`src/rtl/mem_access_ctrl.sv`:
```
`default_nettype none
// ============================================================================
// Module      : mem_access_ctrl
// Description : Sequences every RAM access of the CPU. It latches the memory
//               address register (MAR), strobes RAM read or write, waits out
//               the RAM read latency, captures read data into the MDR and
//               returns a one-cycle completion pulse. Two requesters
//               (instruction fetch, read-only, and data load/store) share the
//               single RAM port under round-robin arbitration.
// Ports       : clock      - system clock, all state changes on posedge
//               clear      - synchronous active-high reset
//               if_req/if_addr/if_ack            - fetch requester
//               d_req/d_we/d_addr/d_wdata/d_ack  - data requester
//               rd_data    - registered read data (MDR)
//               ram_addr   - registered RAM address (MAR)
//               ram_wdata  - registered store data
//               ram_read/ram_write - RAM strobes
//               ram_rdata  - RAM read data, valid RAM_LAT cycles after ram_read
//               busy       - high whenever the controller is not idle
// Revision    : 1.0 - initial release
// ============================================================================
module mem_access_ctrl #(
    parameter int ADDR_W  = 9,
    parameter int DATA_W  = 32,
    parameter int RAM_LAT = 1
) (
    input  logic              clock,
    input  logic              clear,
    input  logic              if_req,
    input  logic [ADDR_W-1:0] if_addr,
    output logic              if_ack,
    input  logic              d_req,
    input  logic              d_we,
    input  logic [ADDR_W-1:0] d_addr,
    input  logic [DATA_W-1:0] d_wdata,
    output logic              d_ack,
    output logic [DATA_W-1:0] rd_data,
    output logic [ADDR_W-1:0] ram_addr,
    output logic [DATA_W-1:0] ram_wdata,
    output logic              ram_read,
    output logic              ram_write,
    input  logic [DATA_W-1:0] ram_rdata,
    output logic              busy
);

    localparam int CNT_W = $clog2(RAM_LAT + 1);
    localparam logic [CNT_W-1:0] c_LAT = CNT_W'(RAM_LAT);
    localparam logic [CNT_W-1:0] c_ONE = CNT_W'(1);

    typedef enum logic [1:0] {
        ST_IDLE   = 2'd0,
        ST_ACCESS = 2'd1,
        ST_WAIT   = 2'd2,
        ST_DONE   = 2'd3
    } state_t;

    state_t             r_state,     w_state_nxt;
    logic [CNT_W-1:0]   r_cnt,       w_cnt_nxt;
    logic               r_last_data, w_last_data_nxt;  // 1: data won the last grant
    logic               r_grant_data, w_grant_data_nxt;
    logic               r_we,        w_we_nxt;
    logic [ADDR_W-1:0]  r_addr,      w_addr_nxt;
    logic [DATA_W-1:0]  r_wdata,     w_wdata_nxt;
    logic [DATA_W-1:0]  r_rd_data,   w_rd_data_nxt;
    logic               r_read,      w_read_nxt;
    logic               r_write,     w_write_nxt;
    logic               r_if_ack,    w_if_ack_nxt;
    logic               r_d_ack,     w_d_ack_nxt;
    logic               r_busy,      w_busy_nxt;
    logic               w_pick_data;
    logic               w_store;

    // Data wins when it is the only requester, or on a tie when fetch was
    // served last.
    assign w_pick_data = d_req && (!if_req || !r_last_data);
    assign w_store     = w_pick_data && d_we;

    always_comb begin
        w_state_nxt      = r_state;
        w_cnt_nxt        = r_cnt;
        w_last_data_nxt  = r_last_data;
        w_grant_data_nxt = r_grant_data;
        w_we_nxt         = r_we;
        w_addr_nxt       = r_addr;
        w_wdata_nxt      = r_wdata;
        w_rd_data_nxt    = r_rd_data;
        w_read_nxt       = 1'b0;
        w_write_nxt      = 1'b0;
        w_if_ack_nxt     = 1'b0;
        w_d_ack_nxt      = 1'b0;

        case (r_state)
            ST_IDLE: begin
                if (if_req || d_req) begin
                    w_grant_data_nxt = w_pick_data;
                    w_last_data_nxt  = w_pick_data;
                    w_we_nxt         = w_store;
                    w_addr_nxt       = w_pick_data ? d_addr : if_addr;
                    if (w_store) begin
                        w_wdata_nxt = d_wdata;
                    end
                    // Strobes are registered, so they are raised here to be
                    // visible during the ACCESS cycle.
                    w_read_nxt  = !w_store;
                    w_write_nxt = w_store;
                    w_state_nxt = ST_ACCESS;
                end
            end
            ST_ACCESS: begin
                if (r_we) begin
                    w_d_ack_nxt = 1'b1;
                    w_state_nxt = ST_DONE;
                end else begin
                    w_cnt_nxt   = c_LAT;
                    w_state_nxt = ST_WAIT;
                end
            end
            ST_WAIT: begin
                w_cnt_nxt = r_cnt - c_ONE;
                // Counter never legally reaches 0 here; <= guards against a
                // stuck state if it ever did.
                if (r_cnt <= c_ONE) begin
                    w_rd_data_nxt = ram_rdata;
                    w_if_ack_nxt  = !r_grant_data;
                    w_d_ack_nxt   = r_grant_data;
                    w_state_nxt   = ST_DONE;
                end
            end
            ST_DONE: begin
                w_state_nxt = ST_IDLE;
            end
            default: begin
                w_state_nxt = ST_IDLE;
            end
        endcase

        w_busy_nxt = (w_state_nxt != ST_IDLE);
    end

    always_ff @(posedge clock) begin
        if (clear) begin
            r_state      <= ST_IDLE;
            r_cnt        <= '0;
            r_last_data  <= 1'b1;
            r_grant_data <= 1'b0;
            r_we         <= 1'b0;
            r_addr       <= '0;
            r_wdata      <= '0;
            r_rd_data    <= '0;
            r_read       <= 1'b0;
            r_write      <= 1'b0;
            r_if_ack     <= 1'b0;
            r_d_ack      <= 1'b0;
            r_busy       <= 1'b0;
        end else begin
            r_state      <= w_state_nxt;
            r_cnt        <= w_cnt_nxt;
            r_last_data  <= w_last_data_nxt;
            r_grant_data <= w_grant_data_nxt;
            r_we         <= w_we_nxt;
            r_addr       <= w_addr_nxt;
            r_wdata      <= w_wdata_nxt;
            r_rd_data    <= w_rd_data_nxt;
            r_read       <= w_read_nxt;
            r_write      <= w_write_nxt;
            r_if_ack     <= w_if_ack_nxt;
            r_d_ack      <= w_d_ack_nxt;
            r_busy       <= w_busy_nxt;
        end
    end

    assign ram_addr  = r_addr;
    assign ram_wdata = r_wdata;
    assign ram_read  = r_read;
    assign ram_write = r_write;
    assign rd_data   = r_rd_data;
    assign if_ack    = r_if_ack;
    assign d_ack     = r_d_ack;
    assign busy      = r_busy;

endmodule
`default_nettype wire

```
`config.mk`:
```
export PLATFORM = asap7
export DESIGN_NAME = mem_access_ctrl
export DESIGN_NICKNAME = d
export VERILOG_FILES = /design/src/rtl/mem_access_ctrl.sv
export SDC_FILE = /design/constraint.sdc
export NUM_CORES = 1
export LEC_CHECK = 0
export BUFFER_PORTS_ARGS = -buffer_cell BUFx2_ASAP7_75t_R
export CAP_MARGIN = 20
export CORE_MARGIN = 1
export CORE_UTILIZATION = 45
export CORNER = TC
export CTS_CLUSTER_DIAMETER = 15
export DETAILED_ROUTE_END_ITERATION = 7
export HOLD_SLACK_MARGIN = 6.0
export PLACE_DENSITY = 0.76
export SKIP_LAST_GASP = 1
export SLEW_MARGIN = 20
export SYNTH_ARGS = -nofsm -noshare
export SYNTH_HDL_FRONTEND = slang
export SYNTH_SLANG_ARGS = --single-unit
```
`constraint.sdc`:
```
# times in ps, capacitances in fF
create_clock -name clock -period 240 [get_ports clock]
set_input_delay 12 -clock clock [delete_from_list [all_inputs] [get_ports clock]]
set_output_delay 12 -clock clock [all_outputs]
set_load 10 [all_outputs]
```
`asap7_excerpts/config.mk`:
```
# From asap7/config.mk (excerpt)
# A value set with ?= is a default, which the design's own settings replace.
export DONT_USE_CELLS          = *x1p*_ASAP7* *xp*_ASAP7*
export DONT_USE_CELLS          += SDF* ICG*
export IO_PLACER_H             ?= M4
export IO_PLACER_V             ?= M5
export PLACE_DENSITY ?= 0.60
export MIN_ROUTING_LAYER       ?= M2
export MIN_CLK_ROUTING_LAYER   ?= M4
export MAX_ROUTING_LAYER       ?= M7
```
`asap7_excerpts/tech.lef`:
```
# From asap7/lef/asap7_tech_1x_201209.lef (excerpt)
LAYER M2
  TYPE ROUTING ;
  DIRECTION HORIZONTAL ;
  WIDTH 0.018 ;
  PITCH 0.045 0.036 ;
END M2
LAYER M3
  TYPE ROUTING ;
  DIRECTION VERTICAL ;
  PITCH 0.036 ;
  WIDTH 0.018 ;
END M3
LAYER M4
  TYPE ROUTING ;
  DIRECTION HORIZONTAL ;
  PITCH 0.048 ;
  WIDTH 0.024 ;
END M4
LAYER M5
  TYPE ROUTING ;
  DIRECTION VERTICAL ;
  PITCH 0.048 ;
  WIDTH 0.024 ;
END M5
LAYER M6
  TYPE ROUTING ;
  DIRECTION HORIZONTAL ;
  PITCH 0.064 ;
  WIDTH 0.032 ;
END M6
LAYER M7
  TYPE ROUTING ;
  DIRECTION VERTICAL ;
  PITCH 0.064 ;
  WIDTH 0.032 ;
  TYPE ROUTING ;
  DIRECTION VERTICAL ;
END M7
# From asap7/lef/asap7sc7p5t_28_R_1x_220121a.lef (excerpt)
SITE asap7sc7p5t
  CLASS CORE ;
  SIZE 0.054 BY 0.270 ;
END asap7sc7p5t
```
`asap7_excerpts/setRC.tcl`:
```
# From asap7/setRC.tcl (excerpt)
# Resistance in kohm and capacitance in fF, per um of wire. Final timing uses extracted values instead.
set_layer_rc -layer M2 -resistance 4.62311E-02 -capacitance 1.84542E-01
set_layer_rc -layer M3 -resistance 3.63251E-02 -capacitance 1.53955E-01
set_layer_rc -layer M4 -resistance 2.03083E-02 -capacitance 1.89434E-01
set_layer_rc -layer M5 -resistance 1.93005E-02 -capacitance 1.71593E-01
set_layer_rc -layer M6 -resistance 1.18619E-02 -capacitance 1.76146E-01
set_layer_rc -layer M7 -resistance 1.25311E-02 -capacitance 1.47030E-01
set_wire_rc -signal -resistance 3.23151E-02 -capacitance 1.73323E-01
set_wire_rc -clock -resistance 5.13971E-02 -capacitance 1.44549E-01
```
`asap7_excerpts/cells.lib`:
```
/* An excerpt, not the whole library; the values are those that the flow read. It holds, for a
   selection of cell families, the type with the most total area after synthesis. Some cells of the
   worst setup path after layout are included. Some of that path's arcs have their delay table, in
   full. Where several tables fit an arc's edges, the slowest sets its delay; tables that set no
   delay on this path are left out. All files have the units and conditions of the first. Everything
   else is left out. */
/* asap7/lib/NLDM/asap7sc7p5t_AO_RVT_TT_nldm_211120.lib.gz */
library (asap7sc7p5t_AO_RVT_TT_nldm_211120) {
  delay_model : table_lookup;
  capacitive_load_unit (1,ff);
  leakage_power_unit : "1pW";
  time_unit : "1ps";
  voltage_unit : "1V";
  input_threshold_pct_fall : 50;
  input_threshold_pct_rise : 50;
  nom_temperature : 25;
  nom_voltage : 0.7;
  output_threshold_pct_fall : 50;
  output_threshold_pct_rise : 50;
  slew_lower_threshold_pct_fall : 10;
  slew_lower_threshold_pct_rise : 10;
  slew_upper_threshold_pct_fall : 90;
  slew_upper_threshold_pct_rise : 90;
  operating_conditions (PVT_0P7V_25C) {
    process : 1;
    temperature : 25;
    voltage : 0.7;
  }
  lu_table_template (delay_template_7x7_x1) {
    variable_1 : input_net_transition;
    variable_2 : total_output_net_capacitance;
  }
  cell (AO211x2_ASAP7_75t_R) {
    area : 0.23328;
    pin (Y) {
      direction : output;
      function : "(A1 * A2) + (B) + (C)";
      max_capacitance : 92.16;
      timing () {
        related_pin : "C";
        timing_sense : positive_unate;
        timing_type : combinational;
        when : "(A1 * !A2 * !B)";
        cell_rise (delay_template_7x7_x1) {
          index_1 ("5, 10, 20, 40, 80, 160, 320");
          index_2 ("1.44, 2.88, 5.76, 11.52, 23.04, 46.08, 92.16");
          values ( \
            "21.3322, 24.9741, 31.28, 42.9809, 65.8934, 111.542, 202.704", \
            "22.8735, 26.5072, 32.8108, 44.5207, 67.4417, 113.068, 204.24", \
            "26.2996, 29.9172, 36.2178, 47.943, 70.8731, 116.523, 207.684", \
            "32.4685, 36.096, 42.4712, 54.2034, 77.1331, 122.813, 213.991", \
            "41.2184, 45.1207, 51.6193, 63.5312, 86.5708, 132.123, 223.266", \
            "53.7444, 57.9709, 64.7911, 76.8208, 99.8414, 145.43, 236.635", \
            "71.5439, 76.4617, 83.9012, 96.1921, 119.259, 164.929, 256.28" \
          );
        }
      }
    }
    pin (A1) {
      direction : input;
      capacitance : 0.904652;
    }
    pin (A2) {
      direction : input;
      capacitance : 0.85239;
    }
    pin (B) {
      direction : input;
      capacitance : 0.820134;
    }
    pin (C) {
      direction : input;
      capacitance : 0.859869;
    }
  }
  cell (AO21x1_ASAP7_75t_R) {
    area : 0.08748;
    leakage_power () {
      value : 121.333;
    }
    pin (Y) {
      direction : output;
      function : "(A1 * A2) + (B)";
      max_capacitance : 46.08;
    }
    pin (A1) {
      direction : input;
      capacitance : 0.556025;
    }
    pin (A2) {
      direction : input;
      capacitance : 0.57002;
    }
    pin (B) {
      direction : input;
      capacitance : 0.570737;
    }
  }
}
/* asap7/lib/NLDM/asap7sc7p5t_INVBUF_RVT_TT_nldm_220122.lib.gz */
library (asap7sc7p5t_INVBUF_RVT_TT_nldm_211120) {
  lu_table_template (delay_template_7x7_x1) {
    variable_1 : input_net_transition;
    variable_2 : total_output_net_capacitance;
  }
  cell (BUFx3_ASAP7_75t_R) {
    area : 0.08748;
    pin (Y) {
      direction : output;
      function : "A";
      max_capacitance : 92.16;
      timing () {
        related_pin : "A";
        timing_sense : positive_unate;
        timing_type : combinational;
        cell_rise (delay_template_7x7_x1) {
          index_1 ("5, 10, 20, 40, 80, 160, 320");
          index_2 ("1.44, 2.88, 5.76, 11.52, 23.04, 46.08, 92.16");
          values ( \
            "15.3359, 17.743, 21.9643, 29.8402, 45.2127, 75.7325, 136.685", \
            "17.108, 19.5031, 23.7218, 31.6066, 46.9681, 77.5072, 138.462", \
            "20.3993, 22.7706, 26.961, 34.7612, 50.1283, 80.6707, 141.619", \
            "25.6271, 28.069, 32.3295, 40.228, 55.5787, 85.9752, 146.954", \
            "32.6833, 35.2581, 39.5581, 47.4627, 62.842, 93.3083, 154.336", \
            "41.9449, 44.8229, 49.3642, 57.2867, 72.6131, 103.187, 164.469", \
            "53.6869, 56.99, 62.0785, 70.2437, 85.4655, 115.86, 176.886" \
          );
        }
      }
    }
    pin (A) {
      direction : input;
      capacitance : 0.62959;
    }
  }
}
/* asap7/lib/NLDM/asap7sc7p5t_OA_RVT_TT_nldm_211120.lib.gz */
library (asap7sc7p5t_OA_RVT_TT_nldm_211120) {
  cell (OA211x2_ASAP7_75t_R) {
    area : 0.11664;
    leakage_power () {
      value : 158.446;
    }
    pin (Y) {
      direction : output;
      function : "(A1 * B * C) + (A2 * B * C)";
      max_capacitance : 92.16;
    }
    pin (A1) {
      direction : input;
      capacitance : 0.488092;
    }
    pin (A2) {
      direction : input;
      capacitance : 0.516908;
    }
    pin (B) {
      direction : input;
      capacitance : 0.393812;
    }
    pin (C) {
      direction : input;
      capacitance : 0.404454;
    }
  }
}
/* asap7/lib/NLDM/asap7sc7p5t_SEQ_RVT_TT_nldm_220123.lib */
library (asap7sc7p5t_SEQ_RVT_TT_nldm_220123) {
  cell (DFFHQNx1_ASAP7_75t_R) {
    area : 0.2916;
    leakage_power () {
      value : 229.737;
    }
    pin (QN) {
      direction : output;
      function : "IQN";
      max_capacitance : 46.08;
    }
    pin (CLK) {
      direction : input;
      capacitance : 0.474736;
    }
    pin (D) {
      direction : input;
      capacitance : 0.558822;
    }
    ff (IQN,IQNN) {
      clocked_on : "CLK";
      next_state : "!D";
    }
  }
}
/* asap7/lib/NLDM/asap7sc7p5t_SIMPLE_RVT_TT_nldm_211120.lib.gz */
library (asap7sc7p5t_SIMPLE_RVT_TT_nldm_211120) {
  lu_table_template (delay_template_7x7_x1) {
    variable_1 : input_net_transition;
    variable_2 : total_output_net_capacitance;
  }
  cell (NAND2x1_ASAP7_75t_R) {
    area : 0.08748;
    pin (Y) {
      direction : output;
      function : "(!A) + (!B)";
      max_capacitance : 46.08;
      timing () {
        related_pin : "B";
        timing_sense : negative_unate;
        timing_type : combinational;
        cell_fall (delay_template_7x7_x1) {
          index_1 ("5, 10, 20, 40, 80, 160, 320");
          index_2 ("0.72, 1.44, 2.88, 5.76, 11.52, 23.04, 46.08");
          values ( \
            "6.5223, 8.65977, 12.8212, 21.0656, 37.5115, 70.413, 136.198", \
            "8.14373, 10.2745, 14.4145, 22.6994, 39.1016, 72.107, 137.834", \
            "10.2158, 13.1088, 17.7457, 25.9856, 42.3784, 75.3163, 141.036", \
            "12.9037, 16.8992, 23.1671, 32.7547, 49.335, 82.1571, 147.899", \
            "15.9811, 21.3879, 30.0204, 43.0511, 62.8081, 95.4389, 161.352", \
            "19.2702, 26.6206, 38.4652, 56.308, 82.4591, 122.475, 188.335", \
            "21.6028, 31.7518, 47.6553, 72.2157, 108.6, 161.703, 241.635" \
          );
        }
      }
    }
    pin (A) {
      direction : input;
      capacitance : 0.990183;
    }
    pin (B) {
      direction : input;
      capacitance : 0.990331;
    }
  }
}
```
---- Use of the excerpt's cells after synthesis ----
instances and area
  library cell                   count  area (um2)
  DFFHQNx1                       83     24.203
  OA211x2                        65     7.582
  AO21x1                         44     3.849
  NAND2x1                        34     2.974
  BUFx3                          8      0.700
  AO211x2                        1      0.233
  types not in the excerpt (14)  151    10.498
  all cells                      386    50.039

---- Cell delays on the worst setup path of the routed design ----
Extracted parasitics: loads include the wires, and delays are computed at the effective capacitance, not at the whole load.
launch
  kind .................................... register -> register
  launch clock arrival .................... 65.0 ps
arc by arc
  library cell  timing arc  edge in and out  input wire delay (ps)  input slew (ps)  load (fF)  cell delay (ps)
  DFFHQNx2      CLK to QN   rise to fall     0.0                    39.0             5.64       82.3
  NAND3x2       A to Y      fall to rise     0.3                    40.7             1.62       20.6
  AO211x2       C to Y      rise to rise     0.1                    24.8             3.90       33.5
  BUFx3         A to Y      rise to rise     0.2                    24.2             8.48       31.4
  NAND2x1       B to Y      rise to fall     0.8                    30.3             0.50       10.5
  OA211x2       B to Y      fall to fall     0.0                    11.6             0.58       35.0
  BUFx2         A to Y      fall to fall     0.0                    12.9             0.66       19.6
end of the path
  data arrival time ....................... 299.4 ps
  required time ........................... 303.6 ps
  path slack .............................. 4.1 ps

==> impl_metrics.toml <==
[sta]
skew_ps = 6.05
slew_headroom_pct = 74.1
tightest_slew_ps = 83.0
drv_slew = 0
finalCritPeriodShare_pct = 98.3
setup_viol = 0
period_needed_ps = 236
finalHoldViolCount = 0
fmax_mhz = 4240
fin_tns_setup_ps = 0
timing.hold.ws_ps = 10.7
rsz0062_at_grt = "false"

[synthesis]
synth_comb_area_leader = "compound AO/OA/AOI/OAI gates"
synth-compound-area-share_pct = 28.3
async_reset_ff_share_pct = 0
synthXorXnorAreaFrac_pct = 0.321
yosys-top-cells-count = "INVx1, DFFHQNx1, OA211x2"
synth.distinct_cells = 20
ys_seq_area_share_pct = 48.4
synth_top_area_cell = "DFFHQNx1"
synth_top_flop_cell = "DFFHQNx1"
synth.ff_latch_count = 83
synth.avg_cell_area_um2 = 0.130
syn-instance-count = 386
syn_nets = 473
synthSimpleGateAreaFrac_pct = 10.1
syn_area_um2 = 50.0
yosysTopAreaCellShare_pct = 48.4
synth.most_common_cell = "INVx1"
synthAdderAreaFrac_pct = 0
synth.area.top_cells = "DFFHQNx1, OA211x2, AO21x1, INVx1, NAND2x1"
yosys_warnings = 1

[global_routing]
grt_max_degree = 50
grt_pass1_vias = 4434
grt_pass1_wl_mm = 2.01
grt_overflow = 0
track_usage_pct = 9.72

[min_path]
hold_path.class = "in -> reg"

[flow_run]
maxCapViolCount = 0

[clock_tree]
clockRootBuffer = "BUFx2"
cts_sinks = 83
cts_max_level = 3
cts_buffer_depth = 2
cts_buffers = 9
clock_latency_ps = 65
clk_pin_slew_ps = 39
cts_tree = "built"

[final_layout]
seqCellArea_um2 = 24.2
areaGrowthSynthToFinish_pct = 63.2
num_antenna_cells = 0
fillerInstances = 436
nNetsFinal = 868
drive_gt1_share_pct = 67.7
fin_area_um2 = 81.7
post-route-util_pct = 76.0
multiInputGateArea_um2 = 19.4

[die]
ios = 165
start_util_pct = 46.6
fp.dieArea_um2 = 157
die_x_um = 12.5
rows = 38
core_area_um2 = 107
die_h_um = 12.5

[drt]
ant_nets = 0
dr.pass1.iters = 3
drcViolationCount = 0
routed_wl_mm = 1.47
drt-initial-drc-count = 104
vias = 5102
wl_per_cell_um = 1.71
vias_per_cell = 5.92

[worst_setup_path]
criticalPathCategory = "reg -> reg"
r2r_setup_slack_ps = 4
required_ps = 304
crit_path_max_fanout = 10
end_kind = "register"
cp_data_arrival_time_ps = 299
critical_path.startpoint_type = "register"

[placed_design]
gp_congestion = 0.537
port_buffers = 164
hpwl_um = 815
placed_cell_area_um2 = 62.7

[pwr]
power_density_nw_per_um2 = 18700
p_leak_nw = 76.2
ir_worst_vdd_mv = 8.56
finalPower_mw = 1.52

[status]
status = "completed"
## power breakdown
part / total, mW / switching (mW) / internal (mW)
combinational: 0.724 / 0.435 / 0.289
sequential: 0.558 / 0.0313 / 0.527
clock: 0.242 / 0.139 / 0.102
total: 1.52 / 0.606 / 0.918
## registers in the layout, summed over array words and instances, names as in the netlist, 2 cells and up
signal / flops
rd_data: 32
ram_addr: 9
ram_wdata: 32
r_state: 2
## logic make-up after synthesis
family,after synthesis
xor+xnor,1
compound gates,134
simple gates,55
buf+inv,113
flops,83
## final timing paths
kind / cells past startpoint / endpoint / start
max: 6 / ram_wdata[27] / r_state[1]
min: 4 / r_state[0] / if_req
max reg2reg: 6 / ram_wdata[27] / r_state[1]
min reg2reg: 1 / if_ack / r_grant_data
## area by class of cell
type	count	share of cell area (%)
clock inverters	2	0.214
multi-input cells	190	23.7
well taps	76	2.71
clock buffers	14	1.73
inverters	84	4.52
repair buffers	413	37.5
flip-flops and latches	83	29.7
## critical path: stages (launching register included)
cell,delay (ps)
DFFHQNx2,82
NAND3x2,21
AO211x2,34
BUFx3,31
NAND2x1,11
OA211x2,35
BUFx2,20
## placed cells by master (no fill, tap or decap), types with 2 or more instances in the layout
cell	count
AND3x1	2
AND4x1	2
DFFHQNx1	82
BUFx6f	4
INVx1	83
NOR2x1	3
AND2x2	12
BUFx3	5
OA21x2	21
BUFx2	414
BUFx10	4
OA211x2	65
AO21x1	44
NAND2x1	34
## routing by layer
metal | share of wire [%] | up-vias | wire length (um) | global-route usage, %
M1 | - | 2047 | - | -
M2 | 34 | 2587 | 503 | 20.2
M3 | 51 | 367 | 743 | 19.2
M4 | 9.2 | 101 | 135 | 3.15
M5 | 6.0 | 0 | 88 | 5.14
M6 | 0 | 0 | 0 | 0
M7 | 0 | - | 0 | 0
## through the flow
step / setup slack [ps] / std cells
floorplan: 18.3 / 386
global placement: 19.8 / 607
detailed placement: 17.4 / 607
CTS: 5.03 / 749
global route: 0.470 / 862
finish: 4.12 / 862
## what timing repair did
item,in CTS,in global routing
resized for setup,0,1
hold buffers,126,113
endpoints found under the hold margin,79,74
setup buffers,0,0
endpoints found under the setup margin,0,2
Power figures use the tool's default switching activity.
